$ cat config.mk
export PLATFORM = ihp-sg13g2
export DESIGN_NAME = vec_decode_stage
export DESIGN_NICKNAME = d
export VERILOG_FILES = /design/src/rtl/vec_decode_stage.sv
export SDC_FILE = /design/constraint.sdc
export NUM_CORES = 2
export LEC_CHECK = 0
export BUFFER_PORTS_ARGS = -buffer_cell sg13g2_buf_2
export CAP_MARGIN = 20
export CORE_ASPECT_RATIO = 1.4
export CORE_UTILIZATION = 61
export DETAILED_ROUTE_END_ITERATION = 12
export PLACE_DENSITY = 0.82
export SKIP_LAST_GASP = 1
export SYNTH_ARGS = -nofsm -noshare
export SYNTH_HDL_FRONTEND = slang
export SYNTH_SLANG_ARGS = --single-unit
$ cat constraint.sdc
create_clock -name clk -period 29 [get_ports clk]
set_clock_uncertainty 0.1 [all_clocks]
set_input_delay 2.9 -clock clk [delete_from_list [all_inputs] [get_ports clk]]
set_output_delay 2.9 -clock clk [all_outputs]
set_load 0.01 [all_outputs]
$ cat src/rtl/vec_decode_stage.sv
// vec_decode_stage: ID stage of the vector encryption CPU.
// Decodes a 16-bit instruction, reads LANES replicated register files,
// tracks RAW/WAW hazards with a pending-bit scoreboard, resolves BRZ branches
// with a small FSM and drives a valid/ready ID/EX pipeline register.
// Build option: define WB_BYPASS_EN to forward same-cycle write-back data
// into the operands and to treat a register being written back as not pending.
module vec_decode_stage #(
    parameter int unsigned LANES = 4,
    parameter int unsigned DW    = 16,
    parameter int unsigned PCW   = 8
) (
    input  logic                  clk,
    input  logic                  rst,
    input  logic                  inst_valid_i,
    input  logic [15:0]           inst_i,
    output logic                  dec_ready_o,
    input  logic                  wb_we_i,
    input  logic [3:0]            wb_rd_i,
    input  logic [LANES-1:0]      wb_lane_mask_i,
    input  logic [LANES*DW-1:0]   wb_data_i,
    input  logic                  zero_flag_i,
    input  logic                  br_resolved_i,
    input  logic                  ex_ready_i,
    output logic                  ex_valid_o,
    output logic [LANES*DW-1:0]   ex_rs1_o,
    output logic [LANES*DW-1:0]   ex_rs2_o,
    output logic [3:0]            ex_rd_o,
    output logic [6:0]            ex_ctrl_o,
    output logic                  sel_pc_o,
    output logic [PCW-1:0]        branch_pc_o,
    output logic                  flush_o
);

    localparam int unsigned NREG  = 16;
    localparam int unsigned RAW_W = 4;
    localparam int unsigned CW    = 7;
    localparam int unsigned VW    = LANES * DW;

    localparam logic [3:0] OP_LOAD  = 4'h8;
    localparam logic [3:0] OP_STORE = 4'h9;
    localparam logic [3:0] OP_BRZ   = 4'hA;

    // ctrl = {regWrite, memWrite, branch, resultSrc, aluCtrl[2:0]}
    localparam logic [CW-1:0] CTRL_LOAD  = 7'b100_1000;
    localparam logic [CW-1:0] CTRL_STORE = 7'b010_0000;
    localparam logic [CW-1:0] CTRL_BRZ   = 7'b001_0000;

    typedef enum logic [1:0] {
        IDLE        = 2'd0,
        BR_WAIT     = 2'd1,
        BR_REDIRECT = 2'd2
    } state_t;

    state_t state, state_next;

    logic [3:0]       opcode;
    logic [RAW_W-1:0] rd, rs1, rs2;
    logic [CW-1:0]    ctrl;
    logic             uses_rs1, uses_rs2, reg_write, is_branch;

    logic [NREG-1:0]  pending, pending_next, pending_eff, wb_onehot;
    logic             hazard, issue;

    logic [VW-1:0]    rs1_val, rs2_val;
    logic [DW-1:0]    rf [LANES][NREG];

    // Instruction field split and opcode decode
    always_comb begin
        opcode   = inst_i[15:12];
        rd       = inst_i[11:8];
        rs1      = inst_i[7:4];
        rs2      = inst_i[3:0];
        ctrl     = '0;
        uses_rs1 = 1'b0;
        uses_rs2 = 1'b0;
        if (opcode[3] == 1'b0) begin
            ctrl     = {4'b1000, opcode[2:0]};
            uses_rs1 = 1'b1;
            uses_rs2 = 1'b1;
        end else begin
            case (opcode)
                OP_LOAD: begin
                    ctrl     = CTRL_LOAD;
                    uses_rs1 = 1'b1;
                end
                OP_STORE: begin
                    ctrl     = CTRL_STORE;
                    uses_rs1 = 1'b1;
                    uses_rs2 = 1'b1;
                end
                OP_BRZ: begin
                    ctrl     = CTRL_BRZ;
                    uses_rs1 = 1'b1;
                    uses_rs2 = 1'b1;
                end
                default: ctrl = '0;
            endcase
        end
        reg_write = ctrl[6];
        is_branch = ctrl[4];
    end

    // Write-back target as a one-hot register mask (zero when no write-back)
    always_comb begin
        wb_onehot = '0;
        if (wb_we_i) begin
            wb_onehot = {{(NREG-1){1'b0}}, 1'b1} << wb_rd_i;
        end
    end

    // Pending view used for hazard detection
    always_comb begin
`ifdef WB_BYPASS_EN
        pending_eff = pending & ~wb_onehot;
`else
        pending_eff = pending;
`endif
    end

    // RAW on used sources, WAW on the destination of a register write
    always_comb begin
        hazard = (uses_rs1 && pending_eff[rs1]) ||
                 (uses_rs2 && pending_eff[rs2]) ||
                 (reg_write && pending_eff[rd]);
    end

    // Per-lane asynchronous operand read with optional write-back forwarding
    always_comb begin
        rs1_val = '0;
        rs2_val = '0;
        for (int l = 0; l < LANES; l++) begin
            rs1_val[l*DW +: DW] = rf[l][rs1];
            rs2_val[l*DW +: DW] = rf[l][rs2];
`ifdef WB_BYPASS_EN
            if (wb_we_i && wb_lane_mask_i[l] && (wb_rd_i == rs1)) begin
                rs1_val[l*DW +: DW] = wb_data_i[l*DW +: DW];
            end
            if (wb_we_i && wb_lane_mask_i[l] && (wb_rd_i == rs2)) begin
                rs2_val[l*DW +: DW] = wb_data_i[l*DW +: DW];
            end
`endif
        end
    end

    // Replicated register files: per-lane masked synchronous write
    always_ff @(posedge clk or posedge rst) begin
        if (rst) begin
            for (int l = 0; l < LANES; l++) begin
                for (int r = 0; r < NREG; r++) begin
                    rf[l][r] <= '0;
                end
            end
        end else begin
            for (int l = 0; l < LANES; l++) begin
                if (wb_we_i && wb_lane_mask_i[l]) begin
                    rf[l][wb_rd_i] <= wb_data_i[l*DW +: DW];
                end
            end
        end
    end

    // Branch FSM state register
    always_ff @(posedge clk or posedge rst) begin
        if (rst) begin
            state <= IDLE;
        end else begin
            state <= state_next;
        end
    end

    // Branch FSM next state, decode handshake and issue
    always_comb begin
        state_next  = state;
        dec_ready_o = 1'b0;
        issue       = 1'b0;
        case (state)
            IDLE: begin
                dec_ready_o = !rst && !hazard && (ex_ready_i || !ex_valid_o);
                issue       = inst_valid_i && dec_ready_o;
                if (issue && is_branch) begin
                    state_next = BR_WAIT;
                end
            end
            BR_WAIT: begin
                if (br_resolved_i) begin
                    state_next = zero_flag_i ? BR_REDIRECT : IDLE;
                end
            end
            BR_REDIRECT: begin
                state_next = IDLE;
            end
            default: begin
                state_next = IDLE;
            end
        endcase
    end

    // Redirect outputs are flops aligned with the one-cycle BR_REDIRECT state
    always_ff @(posedge clk or posedge rst) begin
        if (rst) begin
            sel_pc_o <= 1'b0;
            flush_o  <= 1'b0;
        end else begin
            sel_pc_o <= (state_next == BR_REDIRECT);
            flush_o  <= (state_next == BR_REDIRECT);
        end
    end

    // Branch target latched when the branch issues
    always_ff @(posedge clk or posedge rst) begin
        if (rst) begin
            branch_pc_o <= '0;
        end else if (issue && is_branch) begin
            branch_pc_o <= inst_i[PCW-1:0];
        end
    end

    // Scoreboard update: write-back clears, issue of a register write sets (set wins)
    always_comb begin
        pending_next = pending & ~wb_onehot;
        if (issue && reg_write) begin
            pending_next[rd] = 1'b1;
        end
    end

    // Scoreboard register
    always_ff @(posedge clk or posedge rst) begin
        if (rst) begin
            pending <= '0;
        end else begin
            pending <= pending_next;
        end
    end

    // ID/EX pipeline register: loads when empty or drained, otherwise holds
    always_ff @(posedge clk or posedge rst) begin
        if (rst) begin
            ex_valid_o <= 1'b0;
            ex_rs1_o   <= '0;
            ex_rs2_o   <= '0;
            ex_rd_o    <= '0;
            ex_ctrl_o  <= '0;
        end else if (ex_ready_i || !ex_valid_o) begin
            ex_valid_o <= issue;
            if (issue) begin
                ex_rs1_o  <= rs1_val;
                ex_rs2_o  <= rs2_val;
                ex_rd_o   <= rd;
                ex_ctrl_o <= ctrl;
            end
        end
    end

endmodule

==> metrics.txt <==
cell taking the most area after synthesis=dfrbpq_1; I/O pin total=246; first-pass GRT wire length=326 mm; Post-CTS Setup Inserts=0; Nets=4473; total CTS buffers=198; number of global-route vias before repair=38000; HP Start=ex_rs2_o[13]; Mapped Area=0.111 mm2; ratio of cells with drive above 1 in the final layout=10.6%; Final Power=around 5000 uW; H-tree levels=5; Syn. warnings=1; Starting Density=61.4%; n_taps=0; pins over their fanout limit=1; DIE AREA=0.214 mm2; Hold Path End=ex_rs2_o[13]; Cell Pwr Density=just over 40 mW/mm2; Ant. Diodes=0; total gr overflow=0; highest ir drop seen on vdd=752 uV; Multi-input gate area=0.0479 mm2; critical path class=input pin to primary output; largest net degree at the start of global routing=17; clock-pin slew on the worst setup and hold paths=0.02 ns; DRT Pass-1 Iters=5; Post-Route WL=223 mm; min-delay worst type=register to register; antenna violations before repair=2; FF/Latch Area=0.0583 mm2; final weighted congestion in routability-driven placement=0.495; min Tclk post-route=about 7.3 ns; Worst setup SP type=input pin; CORE AREA=0.181 mm2; outcome=finished with violations; Layout Cells excl Fill=4388; ANT nets after route=0; Worst Hold Path Cells=1; vias per cell=8.29; Max Clk Rate=138 MHz; RR Endpoint=ex_rs1_o[34]; top cell type's share of synthesized area=52.5%; top-count cell post-synth=dfrbpq_1; Pins Over Slew Limit=0; Net Count, Synth=3793; slew margin rel.=75.6%; worst-margin pin slew=0.611 ns; clock buffer depth=4; Post-CTS Hold Fix Bufs=0; sequential cell area fraction in the yosys report=52.5%; filler instances=6975; Port Buffers=245; CP arrival=4.26 ns; row cnt=133; Final Cycle Share=25.0%; violation count after the first detailed-routing iteration=2479; RSZ-0062 raised after global routing=no; final core utilization=68.0%; worst-case reg-to-reg path depth=12; Mean Syn Cell Area=30.0 um2; DRC Markers=0; CTS tree=built; wire length per cell=50.8 um; via count=36400; synth-to-layout area growth=10.7%; Synth Instances=3698; max-cap violations=0; worst reg2reg setup slack=25.95 ns; CTS sink cnt=around 1200; Final Hold Viols=0; Yosys reg bits=1190; Gates resized, CTS repair=0; dpl hpwl=163 mm; Crit Path Max Fanout=7; Inst Count DP=4178; Die Y-Extent=540 um; GRT Resource Usage Total=a little over an eighth; top post-synthesis cells by area=dfrbpq_1 52%, mux4_1 22%, mux2_1 19%; Die Wd=~400 um; Worst EP required=26.00 ns; synth unique cells=31; endpoints failing setup=0; failing checks=fanout limit; clock root buffer=buf_16; Worst-Skew Late Latency=0.43 ns; Reg2Reg Launch Point=pending[1]; crit path capture type=primary output; P_leak=4.71 uW; Sum Neg Setup Slack=0 ns; commonest cells in the netlist=1190 x dfrbpq_1, 1178 x mux2_1, 644 x mux4_1; ys flop type=dfrbpq_1
-- how the worst max path moves through the flow --
stage,startpoint,end,slack (ns),depth (start not counted)
after floorplan,rst,branch_pc_o[0],5.88,1
after global placement,inst_i[4],dec_ready_o,21.72,9
after detailed placement,inst_i[4],dec_ready_o,21.76,9
after CTS,inst_i[4],dec_ready_o,21.75,9
after global routing,inst_i[0],dec_ready_o,21.60,9
final,inst_i[4],dec_ready_o,21.74,9
-- power breakdown --
part	switching [uW]	internal, uW	total, uW
sequential	182	2700	2890
combinational	235	418	655
clock	507	1050	1560
-- area by class of cell --
cell class                      count  share of cell area, %
Timing Repair Buffer              942                   5.92
Clock buffer                      209                   7.71
Multi-Input combinational cell   2038                   38.9
Sequential cell                  1190                   47.4
Inverter                            8                 0.0369
Clock inverter                      1                0.00590
-- registers in the layout (all words and copies together) (netlist names) --
register     count
rf            1024
state            1
ex_ctrl_o        7
flush_o          1
branch_pc_o      8
ex_rs2_o        64
ex_rs1_o        64
ex_rd_o          4
pending         16
ex_valid_o       1
-- stage by stage --
stage	worst slack [ns]	instance area (um2)	hold WS, ns
floorplan	5.88	111000	0.172
global placement	21.72	114000	0.192
detailed placement	21.76	114000	0.206
CTS	21.75	123000	0.216
global route	21.60	123000	0.222
finish	21.74	123000	0.212
-- worst max-delay path: stages --
cell and delay, ns:
buf_2 0.08, buf_1 0.24, mux4_1 0.29, nor2_1 0.06, nor4_1 0.07, a221oi_1 0.19
nand2_1 0.10, nor4_1 0.19, buf_2 0.13
-- logic make-up after synthesis --
kind of cell / synth area share (%)
AO/OA/AOI/OAI: 0.379
buffers and inverters: 4.43
AND/OR/NAND/NOR: 1.39
flip-flops: 52.5
XOR/XNOR: 0.0131
multiplexers: 41.3
-- routing by layer --
metal | vias to the layer above | wire, um | part of all wire (%) | track usage (%)
Metal5 | - | 30 | 0.013 | 0
Metal3 | 903 | 94800 | 42 | 20.1
Metal1 | 17300 | - | - | -
Metal2 | 18200 | 122000 | 54 | 33.8
Metal4 | 6 | 6740 | 3.0 | 0.269
-- placed cells by master (no fill, tap or decap), types with 4 or more instances in the layout --
master and count:
nand2_1 35, dfrbpq_1 1190, and2_1 40, nand4_1 7, nor2b_1 9, mux4_1 644, inv_1 7, buf_1 697
nor3_2 5, buf_2 245, mux2_1 1178, nor2_1 24, nand3_1 15, nand2b_1 19, buf_16 209, a21oi_1 4
nor3_1 6, o21ai_1 38
No activity file was read; power rests on OpenSTA's default activity.
